$ cat config.mk
export PLATFORM = asap7
export DESIGN_NAME = rpc_cmd_encoder_flat
export DESIGN_NICKNAME = d
export VERILOG_FILES = /design/src/rtl/rpc_cmd_pkg.sv /design/src/rtl/rpc_cmd_encoder_if.sv /design/src/rtl/rpc_cmd_serializer.sv /design/src/rtl/rpc_cmd_encoder.sv /design/src/flat_wrapper.sv
export SDC_FILE = /design/constraint.sdc
export NUM_CORES = 1
export LEC_CHECK = 0
export BUFFER_PORTS_ARGS = -buffer_cell BUFx2_ASAP7_75t_R
export CAP_MARGIN = 5
export CORE_UTILIZATION = 40
export CORNER = WC
export DETAILED_ROUTE_END_ITERATION = 12
export GPL_TIMING_DRIVEN = 0
export PLACE_DENSITY = 0.66
export SLEW_MARGIN = 20
export SYNTH_ARGS = -nofsm -noshare
export SYNTH_HDL_FRONTEND = slang
export SYNTH_SLANG_ARGS = --single-unit
$ cat constraint.sdc
# times in ps, capacitances in fF
create_clock -name clk_i -period 550 [get_ports clk_i]
set_input_delay 137.5 -clock clk_i [delete_from_list [all_inputs] [get_ports clk_i]]
set_output_delay 137.5 -clock clk_i [all_outputs]
set_load 10 [all_outputs]
$ cat src/rtl/rpc_cmd_pkg.sv
// Shared RPC DRAM command codes plus the encoder's opcode and field-position constants.
// CMD_* codes are the ones rpc_cmd_decoder reports, so both sides agree on the mapping.
package rpc_cmd_pkg;

  typedef logic [3:0] cmd_code_t;
  typedef logic [2:0] opc_t;

  localparam cmd_code_t CMD_INVALID = 4'd0;
  localparam cmd_code_t CMD_RD      = 4'd1;
  localparam cmd_code_t CMD_WR      = 4'd2;
  localparam cmd_code_t CMD_MRS     = 4'd3;
  localparam cmd_code_t CMD_PRE     = 4'd4;
  localparam cmd_code_t CMD_ACT     = 4'd5;
  localparam cmd_code_t CMD_REF     = 4'd6;
  localparam cmd_code_t CMD_ZQC     = 4'd7;
  localparam cmd_code_t CMD_RESET   = 4'd8;

  localparam opc_t OPC_RD  = 3'b000;
  localparam opc_t OPC_WR  = 3'b001;
  localparam opc_t OPC_MRS = 3'b010;
  localparam opc_t OPC_PRE = 3'b100;
  localparam opc_t OPC_ACT = 3'b101;
  localparam opc_t OPC_REF = 3'b110;
  localparam opc_t OPC_ZQC = 3'b001;

  localparam int unsigned OPC_LSB      = 16;
  localparam int unsigned OPC_W        = 3;
  localparam int unsigned BL_LSB       = 21;
  localparam int unsigned BL_W         = 6;
  localparam int unsigned REF_MASK_LSB = 22;
  localparam int unsigned REF_MASK_W   = 4;
  localparam int unsigned ZQC_LSB      = 30;
  localparam int unsigned ZQC_W        = 2;

  localparam logic [31:0] RESET_WORD = 32'h0000_0001;

endpackage

$ cat src/rtl/rpc_cmd_encoder_if.sv
// Request and PHY beat-stream signals of rpc_cmd_encoder.
// slave = encoder side, master = scheduler/PHY side.
interface rpc_cmd_encoder_if #(
  parameter int unsigned DRAM_CMD_WIDTH = 32,
  parameter int unsigned BEAT_WIDTH     = 16
);

  logic                      req_valid_i;
  logic                      req_ready_o;
  logic [3:0]                req_cmd_i;
  logic [5:0]                req_bl_i;
  logic [1:0]                req_zqc_mode_i;
  logic [3:0]                req_ref_mask_i;
  logic [DRAM_CMD_WIDTH-1:0] req_arg_i;
  logic                      cmd_valid_o;
  logic                      cmd_ready_i;
  logic [BEAT_WIDTH-1:0]     cmd_beat_o;
  logic                      cmd_last_o;
  logic                      err_o;

  modport slave (
    input  req_valid_i, req_cmd_i, req_bl_i, req_zqc_mode_i, req_ref_mask_i, req_arg_i,
    input  cmd_ready_i,
    output req_ready_o, cmd_valid_o, cmd_beat_o, cmd_last_o, err_o
  );

  modport master (
    output req_valid_i, req_cmd_i, req_bl_i, req_zqc_mode_i, req_ref_mask_i, req_arg_i,
    output cmd_ready_i,
    input  req_ready_o, cmd_valid_o, cmd_beat_o, cmd_last_o, err_o
  );

endinterface

$ cat src/rtl/rpc_cmd_serializer.sv
// Holds an encoded command word and streams it LSB-first as BEAT_WIDTH beats.
// A new word may be loaded on the last-beat handshake so words go out without bubbles.
module rpc_cmd_serializer #(
  parameter int unsigned DRAM_CMD_WIDTH = 32,
  parameter int unsigned BEAT_WIDTH     = 16
) (
  input  logic                      clk_i,
  input  logic                      rst_i,
  input  logic                      load_i,
  input  logic [DRAM_CMD_WIDTH-1:0] word_i,
  input  logic                      cmd_ready_i,
  output logic                      ready_o,
  output logic                      cmd_valid_o,
  output logic [BEAT_WIDTH-1:0]     cmd_beat_o,
  output logic                      cmd_last_o
);

  localparam int unsigned NUM_BEATS = DRAM_CMD_WIDTH / BEAT_WIDTH;
  localparam int unsigned IdxW      = (NUM_BEATS > 1) ? $clog2(NUM_BEATS) : 1;
  localparam logic [IdxW-1:0] LastIdx = IdxW'(NUM_BEATS - 1);

  localparam logic [0:0] StIdle = 1'b0;
  localparam logic [0:0] StSend = 1'b1;

  logic [0:0]                state_d, state_q;
  logic [IdxW-1:0]           idx_d, idx_q;
  logic [DRAM_CMD_WIDTH-1:0] word_d, word_q;
  logic                      beat_hs;

  assign cmd_valid_o = (state_q == StSend);
  assign cmd_last_o  = cmd_valid_o && (idx_q == LastIdx);
  assign cmd_beat_o  = word_q[idx_q*BEAT_WIDTH +: BEAT_WIDTH];
  assign beat_hs     = cmd_valid_o && cmd_ready_i;
  // Ready is forced low during reset so nothing is accepted in the reset cycle.
  assign ready_o     = !rst_i && ((state_q == StIdle) || (beat_hs && cmd_last_o));

  always_comb begin
    state_d = state_q;
    idx_d   = idx_q;
    word_d  = word_q;
    case (state_q)
      StIdle: begin
        if (load_i) begin
          state_d = StSend;
          idx_d   = '0;
          word_d  = word_i;
        end
      end
      StSend: begin
        if (beat_hs) begin
          if (cmd_last_o) begin
            idx_d = '0;
            if (load_i) begin
              word_d = word_i;
            end else begin
              state_d = StIdle;
            end
          end else begin
            idx_d = idx_q + IdxW'(1);
          end
        end
      end
      default: state_d = StIdle;
    endcase
  end

  always_ff @(posedge clk_i) begin
    if (rst_i) begin
      state_q <= StIdle;
      idx_q   <= '0;
      word_q  <= '0;
    end else begin
      state_q <= state_d;
      idx_q   <= idx_d;
      word_q  <= word_d;
    end
  end

endmodule

$ cat src/rtl/rpc_cmd_encoder.sv
// RPC DRAM command encoder: builds the 32-bit command word and hands it to the serializer.
// Define RPC_CMD_ENC_CHECK_EN to drop zero-BL RD/WR and zero-mask REF with an err_o pulse.
module rpc_cmd_encoder
  import rpc_cmd_pkg::*;
#(
  parameter int unsigned DRAM_CMD_WIDTH = 32,
  parameter int unsigned BEAT_WIDTH     = 16
) (
  input logic               clk_i,
  input logic               rst_i,
  rpc_cmd_encoder_if.slave  bus
);

  logic [DRAM_CMD_WIDTH-1:0] word;
  opc_t                      opc;
  logic                      legal;
  logic                      ready;
  logic                      accept;

  // Non-owned positions pass req_arg_i through; owned fields overwrite it.
  always_comb begin
    word  = bus.req_arg_i;
    opc   = OPC_RD;
    legal = 1'b1;
    case (bus.req_cmd_i)
      CMD_RD:    opc = OPC_RD;
      CMD_WR:    opc = OPC_WR;
      CMD_MRS:   opc = OPC_MRS;
      CMD_PRE:   opc = OPC_PRE;
      CMD_ACT:   opc = OPC_ACT;
      CMD_REF:   opc = OPC_REF;
      CMD_ZQC:   opc = OPC_ZQC;
      CMD_RESET: opc = OPC_RD;
      default:   legal = 1'b0;
    endcase
    word[OPC_LSB +: OPC_W] = opc;
    word[0]                = (bus.req_cmd_i == CMD_ZQC);
    case (bus.req_cmd_i)
      CMD_RD, CMD_WR: word[BL_LSB +: BL_W] = bus.req_bl_i;
      CMD_REF:        word[REF_MASK_LSB +: REF_MASK_W] = bus.req_ref_mask_i;
      CMD_ZQC:        word[ZQC_LSB +: ZQC_W] = bus.req_zqc_mode_i;
      CMD_RESET:      word = DRAM_CMD_WIDTH'(RESET_WORD);
      default:        ;
    endcase
`ifdef RPC_CMD_ENC_CHECK_EN
    if (((bus.req_cmd_i == CMD_RD) || (bus.req_cmd_i == CMD_WR)) && (bus.req_bl_i == '0)) begin
      legal = 1'b0;
    end
    if ((bus.req_cmd_i == CMD_REF) && (bus.req_ref_mask_i == '0)) begin
      legal = 1'b0;
    end
`endif
  end

  assign accept          = bus.req_valid_i && ready;
  assign bus.req_ready_o = ready;

  rpc_cmd_serializer #(
    .DRAM_CMD_WIDTH(DRAM_CMD_WIDTH),
    .BEAT_WIDTH    (BEAT_WIDTH)
  ) u_serializer (
    .clk_i      (clk_i),
    .rst_i      (rst_i),
    .load_i     (accept && legal),
    .word_i     (word),
    .cmd_ready_i(bus.cmd_ready_i),
    .ready_o    (ready),
    .cmd_valid_o(bus.cmd_valid_o),
    .cmd_beat_o (bus.cmd_beat_o),
    .cmd_last_o (bus.cmd_last_o)
  );

`ifdef RPC_CMD_ENC_CHECK_EN
  logic err_d, err_q;

  assign err_d     = accept && !legal;
  assign bus.err_o = err_q;

  always_ff @(posedge clk_i) begin
    if (rst_i) begin
      err_q <= 1'b0;
    end else begin
      err_q <= err_d;
    end
  end
`else
  assign bus.err_o = 1'b0;
`endif

endmodule

$ cat src/flat_wrapper.sv
// flat-port wrapper written by rule: the top's interface ports become plain ports
module rpc_cmd_encoder_flat import rpc_cmd_pkg::*;
#(
  parameter int unsigned DRAM_CMD_WIDTH = 32,
  parameter int unsigned BEAT_WIDTH     = 16
)
  (clk_i, rst_i, bus_req_valid_i, bus_req_cmd_i, bus_req_bl_i, bus_req_zqc_mode_i, bus_req_ref_mask_i, bus_req_arg_i, bus_cmd_ready_i, bus_req_ready_o, bus_cmd_valid_o, bus_cmd_beat_o, bus_cmd_last_o, bus_err_o);
  rpc_cmd_encoder_if #(.DRAM_CMD_WIDTH(DRAM_CMD_WIDTH), .BEAT_WIDTH(BEAT_WIDTH)) bus_i ();
  input logic clk_i;
  input logic rst_i;
  input wire logic [$bits(bus_i.req_valid_i)-1:0] bus_req_valid_i;
  input wire logic [$bits(bus_i.req_cmd_i)-1:0] bus_req_cmd_i;
  input wire logic [$bits(bus_i.req_bl_i)-1:0] bus_req_bl_i;
  input wire logic [$bits(bus_i.req_zqc_mode_i)-1:0] bus_req_zqc_mode_i;
  input wire logic [$bits(bus_i.req_ref_mask_i)-1:0] bus_req_ref_mask_i;
  input wire logic [$bits(bus_i.req_arg_i)-1:0] bus_req_arg_i;
  input wire logic [$bits(bus_i.cmd_ready_i)-1:0] bus_cmd_ready_i;
  output wire logic [$bits(bus_i.req_ready_o)-1:0] bus_req_ready_o;
  output wire logic [$bits(bus_i.cmd_valid_o)-1:0] bus_cmd_valid_o;
  output wire logic [$bits(bus_i.cmd_beat_o)-1:0] bus_cmd_beat_o;
  output wire logic [$bits(bus_i.cmd_last_o)-1:0] bus_cmd_last_o;
  output wire logic [$bits(bus_i.err_o)-1:0] bus_err_o;
  assign bus_i.req_valid_i = bus_req_valid_i;
  assign bus_i.req_cmd_i = bus_req_cmd_i;
  assign bus_i.req_bl_i = bus_req_bl_i;
  assign bus_i.req_zqc_mode_i = bus_req_zqc_mode_i;
  assign bus_i.req_ref_mask_i = bus_req_ref_mask_i;
  assign bus_i.req_arg_i = bus_req_arg_i;
  assign bus_i.cmd_ready_i = bus_cmd_ready_i;
  assign bus_req_ready_o = bus_i.req_ready_o;
  assign bus_cmd_valid_o = bus_i.cmd_valid_o;
  assign bus_cmd_beat_o = bus_i.cmd_beat_o;
  assign bus_cmd_last_o = bus_i.cmd_last_o;
  assign bus_err_o = bus_i.err_o;
  rpc_cmd_encoder #(.DRAM_CMD_WIDTH(DRAM_CMD_WIDTH), .BEAT_WIDTH(BEAT_WIDTH)) u_core (.clk_i(clk_i), .rst_i(rst_i), .bus(bus_i));
endmodule
Word level (Yosys, flattened, before mapping) --
Index checks and enable logic that the tools add are counted.
Storage, ports and cells: register bits after elaboration 34
Operators by class: add/subtract/negate cells 1, equality and inequality tests 11, shift operators 1, multiplexer cells 20, bitwise gates (word level) 1, reductions and logical operators 13
Operators by type and width (count):
- two-way mux 32 bit | 3
- case mux 32 bit (2 select lines) | 1
- variable part select 32 x 6 -> 16 bit | 1
- two-way mux 21 bit | 1
- == test 4 x 3 -> 1 bit (second input constant) | 4
- case mux 3 bit (5 select lines) | 1
- case mux 4 bit (3 select lines) | 1
- == test 4 x 2 -> 1 bit (second input constant) | 2
- case mux 1 bit (2 select lines) | 4
- OR reduction 8 bit | 1
- two-way mux 1 bit | 7
- logical AND 1 bit | 6
- == test 4 x 1 -> 1 bit (second input constant) | 1
- == test 4 bit (second input constant) | 1
- != test 2 bit (second input constant) | 2
- case mux 2 bit (2 select lines) | 1
- AND reduction 2 bit | 2
- OR reduction 2 bit | 2
- two-way mux 3 bit | 1
- != test 2 x 1 -> 1 bit (second input constant) | 1
- adder 1 bit (second input constant) | 1
- logical NOT 1 bit | 1
- logical OR 1 bit | 1
- inverter 1 bit | 1

Depth between registers and ports, before layout --
Gate-level depths: netlist of the first run.
depth in word-level cells 10, mapped depth 8

Modules after synthesis --
A second synthesis of the first run with hierarchy kept.
Second synthesis, totals: cells, all modules 286, area total of the unflattened synthesis 34.321 µm²
By module, submodules not included:
- rpc_cmd_serializer | times used 1, cells each 223, area each 27.892 µm², sequential area each 9.914 µm²
- rpc_cmd_encoder | times used 1, cells each 63, area each 6.430 µm², sequential area each 0.000 µm²

Worst setup path before layout of the first run --
Ideal clock, no wire load.
kind input port to flip-flop, start point input port bus_req_cmd_i[2], end point register u_core.u_serializer.word_q[16], arrival time 434.7 ps, data required time 542.1 ps, slack 107.4 ps, cell stages on the path 8, path buffers 3, path through BUFx6f NOR3x2 XNOR2x1 OR3x1 BUFx6f AO21x1 OA211x2 BUFx6f
On the way: word-level cells in the longest chain between the ends 8, elaborated cells on any way between the ends 18, classes of those cells eq/ne (8); mux (7); reduce/logical (3)
Ends and longest elaborated chain:
- start, declared | RTL line flat_wrapper.sv:12 | input wire logic [$bits(bus_i.req_cmd_i)-1:0] bus_req_cmd_i;
- == test 4 x 2 -> 1 bit, or another cell as far along | RTL line rpc_cmd_encoder.sv:25 | case (bus.req_cmd_i)
- OR reduction 2 bit (no line) / OR reduction 8 bit (equally long branches)
- case mux 3 bit (5 select lines) / two-way mux 1 bit (equally long branches) | RTL line rpc_cmd_encoder.sv:25
- two-way mux 21 bit / logical AND 1 bit (equally long branches) | RTL line rpc_cmd_encoder.sv:38, rpc_cmd_encoder.sv:64
- two-way mux 32 bit (*) | RTL line rpc_cmd_serializer.sv:43, rpc_cmd_serializer.sv:53
- two-way mux 32 bit | RTL line rpc_cmd_serializer.sv:51 | if (cmd_last_o) begin
- two-way mux 32 bit | RTL line rpc_cmd_serializer.sv:50 | if (beat_hs) begin
- case mux 32 bit (2 select lines) (*) | RTL line rpc_cmd_serializer.sv:41 | case (state_q)
- end signal, assigned | RTL line rpc_cmd_serializer.sv:75 | word_q <= word_d;
- end, declared | RTL line rpc_cmd_serializer.sv:27 | logic [DRAM_CMD_WIDTH-1:0] word_d, word_q;
Mark *: on every way between the ends. The rest lies on a longest branch, timed or not. The select of a mux whose other input is x is not followed. A chain may end at the register's enable or synchronous reset.

Final worst setup path of the first run --
start point register u_core.u_serializer.idx_q, end point output port bus_cmd_beat_o[0]
On the way: word-level cells in the longest chain between the ends 1
Ends and longest elaborated chain:
- start, declared | RTL line rpc_cmd_serializer.sv:26 | logic [IdxW-1:0] idx_d, idx_q;
- start signal, assigned | RTL line rpc_cmd_serializer.sv:74 | idx_q <= idx_d;
- variable part select 32 x 6 -> 16 bit | RTL line rpc_cmd_serializer.sv:32 | assign cmd_beat_o = word_q[idx_q*BEAT_WIDTH +: BEAT_WIDTH];
- end, declared | RTL line flat_wrapper.sv:20 | output wire logic [$bits(bus_i.cmd_beat_o)-1:0] bus_cmd_beat_o;
No other way between the ends.

==> results of run 1 <==
layer usage:
metal / global-route usage (%) / part of all wire, %
M6: 0 / 0
M4: 2.365 / 7.5
M5: 3.459 / 6.7
M3: 12.47 / 45
M2: 14.61 / 41
M7: 0 / 0
synthesized netlist by cell type, types with 2 or more instances:
library cell and number:
NAND2x1 18, AO22x1 20, AND4x1 4, BUFx2 13, NOR2x1 3, BUFx6f 5
AO222x2 4, OA211x2 2, AND3x1 8, XOR2x2 2, AO21x1 6, AOI211x1 2
OR3x1 4, OA31x2 2, NOR3x1 3, OA21x2 27, AND2x2 26, DFFHQNx1 34
INVx1 40
path summary, 6_finish.rpt:
kind / startpoint / to / slack, ps / cells past startpoint
worst min-delay path: rst_i / u_core.u_serializer.idx_q / 79 / 2
worst min register to register: u_core.u_serializer.word_q[26] / u_core.u_serializer.word_q[26] / 86 / 1
worst max register to register: u_core.u_serializer.idx_q / u_core.u_serializer.word_q[4] / 128 / 6
worst max-delay path: u_core.u_serializer.idx_q / bus_cmd_beat_o[0] / 30 / 4
area by class of cell:
type	count	area, µm²
Buffer	17	1.618
Inverter	40	1.750
Fill cell	405	32.41
Sequential cell	34	9.914
Tap cell	60	1.750
Timing Repair Buffer	63	4.593
Tie cell	1	0.04374
Clock buffer	8	0.7582
Multi-Input combinational cell	137	14.96
layout by cell type (no fill, tap or decap):
cell type and count:
OA211x2 2, NOR3x2 1, AND3x1 8, AO21x1 6, AO221x1 1, BUFx3 1
AO222x2 4, NOR2x1 3, OR4x1 1, NOR3x1 3, AOI21x1 1, INVx1 40
BUFx2 80, MAJx2 1, AND2x2 26, OR3x1 4, BUFx6f 5, XNOR2x1 1
BUFx10 1, NAND2x1 18, DFFHQNx1 34, OA31x2 2, AND4x1 4, OA21x2 27
XOR2x2 2, BUFx4f 1, TIELOx1 1, AOI211x1 2, AO22x1 20
metrics by stage:
step	cells	worst slack, ps
after floorplan	230	107.4
after global placement	353	71.41
after detailed placement	353	70.12
after CTS	360	27.53
after global routing	360	14.20
final	360	29.94
registers in the layout, summed over array words and instances, names as in the netlist:
signal and flops:
u_core.u_serializer.cmd_valid_o 1, u_core.u_serializer.idx_q 1, u_core.u_serializer.word_q 32
power by group:
part	internal [W]	switching, W	total [W]
clock	0.0000171	0.0000187	0.0000358
combinational	0.0000161	0.0000199	0.0000364
sequential	0.0000606	0.00000120	0.0000618
total	0.0000938	0.0000398	0.000134
kinds of logic after synthesis:
| family | share of synthesized area (%) |
|---|---|
| flops | 34.98 |
| xor+xnor | 1.749 |
| simple gates | 22.74 |
| buf+inv | 12.09 |
| compound gates | 27.83 |
| other cells | 0.1543 |
| fa+ha+maj | 0.4630 |
what timing repair did:
action / 4_1_cts / 5_1_grt
hold buffers: 0 / 0
hold endpoints to repair: 0 / 0
gates resized for setup: 1 / 0
setup endpoints to repair: 10 / 0
==> key figures, run 1 <==
Global routing
  – Grt total ovfl: 0
  – Largest net degree at the start of global routing: 20
  – Tot GR Track Use: 6.694%
  – First-pass GRT wire length: 921 µm
  – Vias in the first global route: 2045

Logic synthesis
  – Mapped Avg Cell Area: 0.1232 µm²
  – Synth Warn #: 1
  – Synth top area share: 34.98%
  – Register bit total from synthesis: 34
  – Top cells by area, synth: DFFHQNx1, OA21x2, AO22x1, AND2x2, INVx1
  – Top FF cell, synth: DFFHQNx1
  – Sequential element share of the synthesized area: 34.98%
  – Netlist Area Pre-Place: 28.34 µm²
  – Syn nets: 282
  – Asr flop ratio synth: 0%
  – Library cells used by synthesis: 26
  – Area leader, netlist: DFFHQNx1
  – Post-Syn Instances: 230

Clocking
  – CTS tree: built
  – Clk root buf: BUFx2
  – Worst-Skew Late Latency: 76 ps
  – Htree depth: 2
  – Clock buffer count from CTS: 5
  – Reg clk slew, reported paths: 50 ps
  – Sink Count: 34
  – Post-CTS Setup Bufs: 0
  – CTS Buffer Depth: 2

Placement
  – # port buffers: 63
  – GPL Wtd Cong: 0.5241
  – Area after DPL: 34.69 µm²
  – DPL Wire Length: 467 µm

Die
  – Core Footprint: 67.80 µm²
  – Chip width: 10.42 µm
  – Die ar.: 108.5 µm²
  – Top-level port count: 72
  – Chip height: 10.42 µm
  – Initial core utilization: 41.81%
  – Placement Rows: 30

Cells and area
  – Layout Utilization: 52.19%
  – Antenna Cells: 0
  – Nets@finish: 351
  – Post-route cell area: 35.39 µm²
  – Area Growth Syn to Fin: 24.84%
  – Share of layout cells above drive strength 1: 51.00%

STA
  – Minimum clock period: 520.1 ps
  – Worst-margin pin slew: 88.72 ps
  – Setup_tns: 0 ps
  – Max Fclk: 1923 MHz
  – Final hold slack: 79.48 ps
  – Pins Over Slew Limit: 0
  – Final setup vio count: 0
  – Final period util: 94.56%
  – Slew margin rel.: 72.28%
  – RSZ-0062 raised after global routing: no
  – Final hold viol count: 0
  – Clk_skew: 8.664 ps

Drt
  – Antenna-violating nets left: 0
  – DR WL M4: 44 µm
  – DRT Pass-1 Iters: 3
  – Total Routed Length: 584 µm
  – Post-DR wirelength/cell: 1.622 µm
  – Via density per instance: 5.925
  – DRT M2 WL: 238 µm
  – Wire length on M3: 261 µm
  – Vias: 2133
  – DRC viols: 0
  – Initial DRC Count: 37

Setup path
  – Crit-path cells: BUFx3, NAND2x1, OA21x2, BUFx2
  – Top delay family on crit path: buffers and inverters
  – Crit start category: flip-flop
  – Worst Path Required: 413 ps
  – CP bufs+invs: 2
  – Worst path slowest cell: DFFHQNx1
  – Setup Crit Path Kind: reg2out
  – Data arrival, critical path: 383 ps
  – Delay of the slowest cell on the worst path: 109 ps
  – Crit Path Max Fanout: 19
  – Critical path capture point type: primary output

Pwr
  – Leakage: 463.2 nW
  – Worst vdd ir: 1.037 mV
  – Pwr per Cell Area: 3789 nW/µm²
  – Final Power: 0.0001341 W

Hold path
  – Hold Crit Class: in2reg

Status
  – Outcome: finished, final reports clean

Flow run
  – Max-cap violations: 0
No activity file was read; power rests on OpenSTA's default activity.
==> run 2: changes to the inputs <==
--- a/config.mk
+++ b/config.mk
@@ -12,6 +12,8 @@
 export DETAILED_ROUTE_END_ITERATION = 12
 export GPL_TIMING_DRIVEN = 0
 export PLACE_DENSITY = 0.66
+export RECOVER_POWER = 100
+export REMOVE_ABC_BUFFERS = 1
 export SLEW_MARGIN = 20
 export SYNTH_ARGS = -nofsm -noshare
 export SYNTH_HDL_FRONTEND = slang
==> constraint.sdc (replaced) <==
# times in ps, capacitances in fF
create_clock -name clk_i -period 550 [get_ports clk_i]
set_input_delay 82.5 -clock clk_i [delete_from_list [all_inputs] [get_ports clk_i]]
set_output_delay 82.5 -clock clk_i [all_outputs]
set_load 10 [all_outputs]
==> run 2 against run 1 <==
Compared with the run above: clock skew decreased by 2.4 ps; clock power about the same; power is 0.91% lower; core utilization fell by 1.1 points; count of clock-buffer cells in the layout stayed put; non-clock buffer count decreased by 9; global-route usage decreased by 0.31 points; routed wire length down 7.4%; via count down 2.5%; largest power group unchanged.
==> key figures, run 2 (same netlist as run 1, synthesis figures left out) <==
Pwr
  – Worst vdd ir: 1.045 mV
  – Pwr per Cell Area: 3834 nW/µm²
  – Final Power: 0.0001329 W
  – Leakage: 446.2 nW

Drt
  – Wire length on M3: 225 µm
  – Via density per instance: 5.923
  – DRC viols: 0
  – DRT M2 WL: 233 µm
  – Initial DRC Count: 21
  – Post-DR wirelength/cell: 1.541 µm
  – DR WL M4: 49 µm
  – DRT Pass-1 Iters: 4
  – Vias: 2079
  – Total Routed Length: 541 µm
  – Antenna-violating nets left: 0

Die
  – Core Footprint: 67.80 µm²
  – Initial core utilization: 41.81%
  – Placement Rows: 30
  – Chip height: 10.42 µm
  – Die ar.: 108.5 µm²
  – Top-level port count: 72
  – Chip width: 10.42 µm

Cells and area
  – Final Non-Filler Cells: 351
  – Largest register FFs: 32
  – Area Growth Syn to Fin: 22.27%
  – Antenna Cells: 0
  – Fill count: 384
  – Biggest register: u_core.u_serializer.word_q
  – Commonest non-fill, non-tap cell in the layout: BUFx2
  – Share of layout cells above drive strength 1: 50.17%
  – Most frequent cells in the layout: BUFx2, INVx1, DFFHQNx1
  – Register area: 9.929 µm²
  – Nets@finish: 342
  – Multi-input gate area: 14.96 µm²

Setup path
  – Setup slack, reg-to-reg: 67 ps
  – Data arrival, critical path: 403 ps
  – Worst Path Required: 468 ps
  – Setup Crit Path Kind: reg2out
  – Reg-to-Reg Start: u_core.u_serializer.idx_q
  – Critical path capture point type: primary output
  – Critical Path Start: u_core.u_serializer.idx_q
  – Crit start category: flip-flop
  – Cell count of the worst reg-to-reg path: 5
  – Crit Path Max Fanout: 15

STA
  – Final hold slack: 25.69 ps
  – Slew margin rel.: 30.51%
  – Max Fclk: 2058 MHz
  – Setup_tns: 0 ps
  – Final setup vio count: 0
  – PnR worst setup slack: 64.05 ps
  – Clk_skew: 6.300 ps
  – RSZ-0062 raised after global routing: no
  – Minimum clock period: 485.9 ps
  – Pins Over Slew Limit: 0
  – Final period util: 88.35%
  – Final hold viol count: 0
  – Worst-margin pin slew: 222.4 ps

Clocking
  – Clock buffer count from CTS: 5
  – Reg clk slew, reported paths: 48 ps
  – Htree depth: 2
  – CTS tree: built
  – Sink Count: 34
  – Clk root buf: BUFx2
  – CTS Buffer Depth: 2
  – Post-CTS Setup Bufs: 0
  – CTS resizes: 0
  – Worst-Skew Late Latency: 74 ps
  – Hold buffers post-CTS: 0

Hold path
  – Hold depth: 2
  – Startpoint of the worst hold path: rst_i
  – Hold Crit Class: in2reg

Placement
  – DPL Wire Length: 408.9 µm
  – GPL Wtd Cong: 0.5104
  – Dpl cells: 343
  – # port buffers: 66
  – Dpl ws: 79.78 ps

Global routing
  – First-pass GRT wire length: 896 µm
  – Vias in the first global route: 2044
  – Grt total ovfl: 0
  – Tot GR Track Use: 6.384%
  – Largest net degree at the start of global routing: 24

Flow run
  – Max-cap violations: 0

Status
  – Outcome: finished, final reports clean
[run 2: path summary, 6_finish.rpt]
path	endpoint
setup reg to reg	u_core.u_serializer.word_q[31]
hold / removal	u_core.u_serializer.idx_q
hold reg to reg	u_core.u_serializer.word_q[18]
setup / recovery	bus_cmd_beat_o[0]
[run 2: layer usage]
| metal | part of all wire [%] | track usage (%) |
|---|---|---|
| M7 | 0 | 0 |
| M6 | 0 | 0 |
| M5 | 6.1 | 3.151 |
| M4 | 9.1 | 3.141 |
| M3 | 42 | 10.94 |
| M2 | 43 | 14.40 |
[run 2: area by class of cell]
type / instances / share of cell area [%]
Sequential cell: 34 / 28.65
Timing Repair Buffer: 71 / 15.73
Tap cell: 60 / 5.048
Multi-Input combinational cell: 137 / 43.16
Inverter: 40 / 5.090
Tie cell: 1 / 0.1262
Clock buffer: 8 / 2.188
[run 2: critical path, cell delays in order, from the launching register on]
cell	delay, ps
DFFHQNx2	118
BUFx10	55
BUFx6f	39
NAND2x1	22
OA21x2	34
BUFx2	57
[run 2: where the power goes]
part,leakage [nW],internal [W],switching (W),total [W]
logic,346,0.0000153,0.0000196,0.0000352
registers,88.6,0.0000606,0.00000120,0.0000619
clock network,11.8,0.0000171,0.0000186,0.0000358
total,446,0.0000930,0.0000394,0.000133
[run 2: per-stage QoR]
step                      area [µm²]  util [%]
after floorplan                26.67         -
after global placement         33.23     49.01
final                          34.66     51.12
after detailed placement       33.99     50.13
after CTS                      34.74     51.25
after global routing           34.66     51.12
==> run 3: changes to the inputs <==
--- a/config.mk
+++ b/config.mk
@@ -5,13 +5,14 @@
 export SDC_FILE = /design/constraint.sdc
 export NUM_CORES = 1
 export LEC_CHECK = 0
+export ABC_AREA = 1
 export BUFFER_PORTS_ARGS = -buffer_cell BUFx2_ASAP7_75t_R
 export CAP_MARGIN = 5
 export CORE_UTILIZATION = 40
 export CORNER = WC
 export DETAILED_ROUTE_END_ITERATION = 12
 export GPL_TIMING_DRIVEN = 0
-export PLACE_DENSITY = 0.66
+export PLACE_DENSITY = 0.65
 export RECOVER_POWER = 100
 export REMOVE_ABC_BUFFERS = 1
 export SLEW_MARGIN = 20
==> run 3 against run 2 <==
Compared with the run above: clock skew decreased by 0.32 ps; design area increased by 12%; clock power decreased by 5%; area after synthesis increased by 12%; fmax decreased by 5.0%; count of clock-buffer cells in the layout unchanged; die area increased by 9.3%.
==> key figures, run 3 <==
Status
  – Outcome: finished, final reports clean

Logic synthesis
  – Area leader, netlist: DFFHQNx1
  – Library cells used by synthesis: 23
  – Register bit total from synthesis: 34
  – Compound-Gate Fraction of Synth Area: 31.00%
  – Synth top area share: 31.37%
  – Sequential element share of the synthesized area: 31.37%
  – Commonest cells post-synth: NOR2x1, INVx1, DFFHQNx1
  – Adder-Cell Fraction of Synth Area: 0%
  – Synth Warn #: 1
  – Largest family of logic cells by synthesized area: compound AO/OA/AOI/OAI gates
  – XOR/XNOR share of the synthesized area: 0.5074%
  – Most frequent cell after synthesis: NOR2x1
  – Mapped Avg Cell Area: 0.1216 µm²
  – Top cells by area, synth: DFFHQNx1, NOR2x1, AOI211x1, AND2x2, AOI21x1
  – Netlist Area Pre-Place: 31.61 µm²
  – Asr flop ratio synth: 0%
  – Top FF cell, synth: DFFHQNx1
  – Post-Syn Instances: 260
  – Simple-Gate Fraction of Synth Area: 27.21%

STA
  – Pins Over Slew Limit: 0
  – Slew margin rel.: 37.30%
  – Clk_skew: 5.981 ps
  – Setup_tns: 0 ps
  – RSZ-0062 raised after global routing: no
  – Minimum clock period: 511.3 ps
  – Final hold viol count: 0
  – Final period util: 92.96%
  – Worst-margin pin slew: 200.6 ps
  – Final hold slack: 41.17 ps
  – Max Fclk: 1956 MHz
  – PnR worst setup slack: 38.73 ps
  – Final setup vio count: 0

Cells and area
  – Share of layout cells above drive strength 1: 37.00%
  – Largest register FFs: 32
  – Fill count: 440
  – Biggest register: u_core.u_serializer.word_q
  – Area Growth Syn to Fin: 23.11%
  – Commonest non-fill, non-tap cell in the layout: BUFx2
  – Nets@finish: 378
  – Antenna Cells: 0
  – Most frequent cells in the layout: BUFx2, NOR2x1, INVx1

Clocking
  – Sink Count: 34
  – Clk root buf: BUFx2
  – Hold buffers post-CTS: 0
  – Reg clk slew, reported paths: 48 ps
  – Htree depth: 2
  – CTS Buffer Depth: 2
  – Clock buffer count from CTS: 5
  – Worst-Skew Late Latency: 75 ps
  – CTS tree: built

Placement
  – DPL Wire Length: 461.4 µm
  – GPL Wtd Cong: 0.4879
  – # port buffers: 66
  – Dpl ws: -68.41 ps

Pwr
  – Pint: 0.00009265 W
  – NetSw: 0.00004651 W
  – Worst vdd ir: 1.221 mV
  – Clock Power Share: 24.3%
  – Leakage: 470.0 nW
  – Gate power share: 29.8%
  – Reg power frac: 45.9%
  – Pwr per Cell Area: 3588 nW/µm²
  – Switching Fraction: 33.31%

Global routing
  – Tot GR Track Use: 6.393%
  – First-pass GRT wire length: 1002 µm
  – Vias in the first global route: 2255
  – Grt total ovfl: 0
  – Largest net degree at the start of global routing: 34

Drt
  – DRT Pass-1 Iters: 4
  – Via density per instance: 5.627
  – Vias: 2200
  – DRC viols: 0
  – Post-DR wirelength/cell: 1.504 µm
  – Antenna-violating nets left: 0
  – Total Routed Length: 588 µm
  – Initial DRC Count: 39

Die
  – Chip height: 10.89 µm
  – Placement Rows: 32
  – Initial core utilization: 41.31%
  – Die ar.: 118.6 µm²
  – Core Footprint: 76.52 µm²
  – Top-level port count: 72
  – Chip width: 10.89 µm

Setup path
  – Crit start category: flip-flop
  – Setup Crit Path Kind: reg2reg
  – Critical path capture point type: flip-flop
  – Cell count of the worst reg-to-reg path: 8
  – Crit Path Max Fanout: 14
  – Data arrival, critical path: 562 ps
  – Worst Path Required: 601 ps

Hold path
  – Hold Crit Class: in2reg
  – Hold depth: 3

Flow run
  – Max-cap violations: 0
[run 3: changes by cell type in the layout (fill, tap and decap cells not counted), sizes merged, moves of 10 or more]
cell and delta:
AO21 +10, AO22 -20, AOI21 +17, AOI211 +18, NAND2 -11, NOR2 +42
OA21 -21, OAI21 +15
[run 3: final cells by class]
class,count,area (µm²),area share (%)
Tie cell,1,0.04374,0.1124
Multi-Input combinational cell,170,18.56,47.70
Inverter,39,1.735,4.459
Tap cell,64,1.866,4.796
Sequential cell,34,9.929,25.52
Timing Repair Buffer,75,6.065,15.59
Clock buffer,8,0.7144,1.836
[run 3: power groups by stage]
stage,combinational [W],clock (W),sequential (W)
floorplan,0.0000293,0,0.0000670
global placement,0.0000400,0,0.0000673
detailed placement,0.0000407,0,0.0000674
CTS,0.0000421,0.0000348,0.0000641
global route,0.0000437,0.0000363,0.0000643
finish,0.0000416,0.0000339,0.0000641
[run 3: per-layer routing]
| metal | global-route usage (%) | wire length [µm] | part of all wire (%) | up-vias |
|---|---|---|---|---|
| M7 | 0 | 0 | 0 | - |
| M4 | 2.875 | 47 | 8.0 | 33 |
| M6 | 0 | 0 | 0 | 0 |
| M2 | 14.21 | 253 | 43 | 1117 |
| M3 | 12.01 | 261 | 44 | 80 |
| M1 | - | - | - | 970 |
| M5 | 2.188 | 25 | 4.3 | 0 |
[run 3: worst paths after layout]
check / startpoint / end / slack [ps]
min reg2reg: u_core.u_serializer.word_q[10] / u_core.u_serializer.word_q[10] / 84
max reg2reg: u_core.u_serializer.idx_q / u_core.u_serializer.word_q[29] / 39
max: u_core.u_serializer.idx_q / u_core.u_serializer.word_q[29] / 39
min: bus_req_arg_i[25] / u_core.u_serializer.word_q[25] / 41
[run 3: worst max-delay path: stages (launching register included)]
cell and delay [ps]:
DFFHQNx2 99, INVx2 49, AOI21x1 62, NOR3x2 51, NAND2x2 72, BUFx6f 56
BUFx10 45, NOR2x1 20, AOI211x1 22
[run 3: repair_timing]
action | 4_1_cts | 5_1_grt
endpoints found under the setup margin | 30 | 0
resized for setup | 0 | 0
setup buffers | 2 | 0
[run 3: cell families after synthesis]
kind of cell / count (synthesis)
flip-flops: 34
buffers and inverters: 55
AND/OR/NAND/NOR: 91
other: 1
AO/OA/AOI/OAI: 78
XOR/XNOR: 1
[run 3: through the flow]
step	instances	power (W)	cell area [µm²]	util, %
floorplan	244	0.00009622	30.25	-
global placement	374	0.0001073	36.93	48.27
detailed placement	381	0.0001081	37.98	49.64
CTS	391	0.0001410	38.91	50.86
global route	391	0.0001443	38.91	50.86
finish	391	0.0001396	38.91	50.86
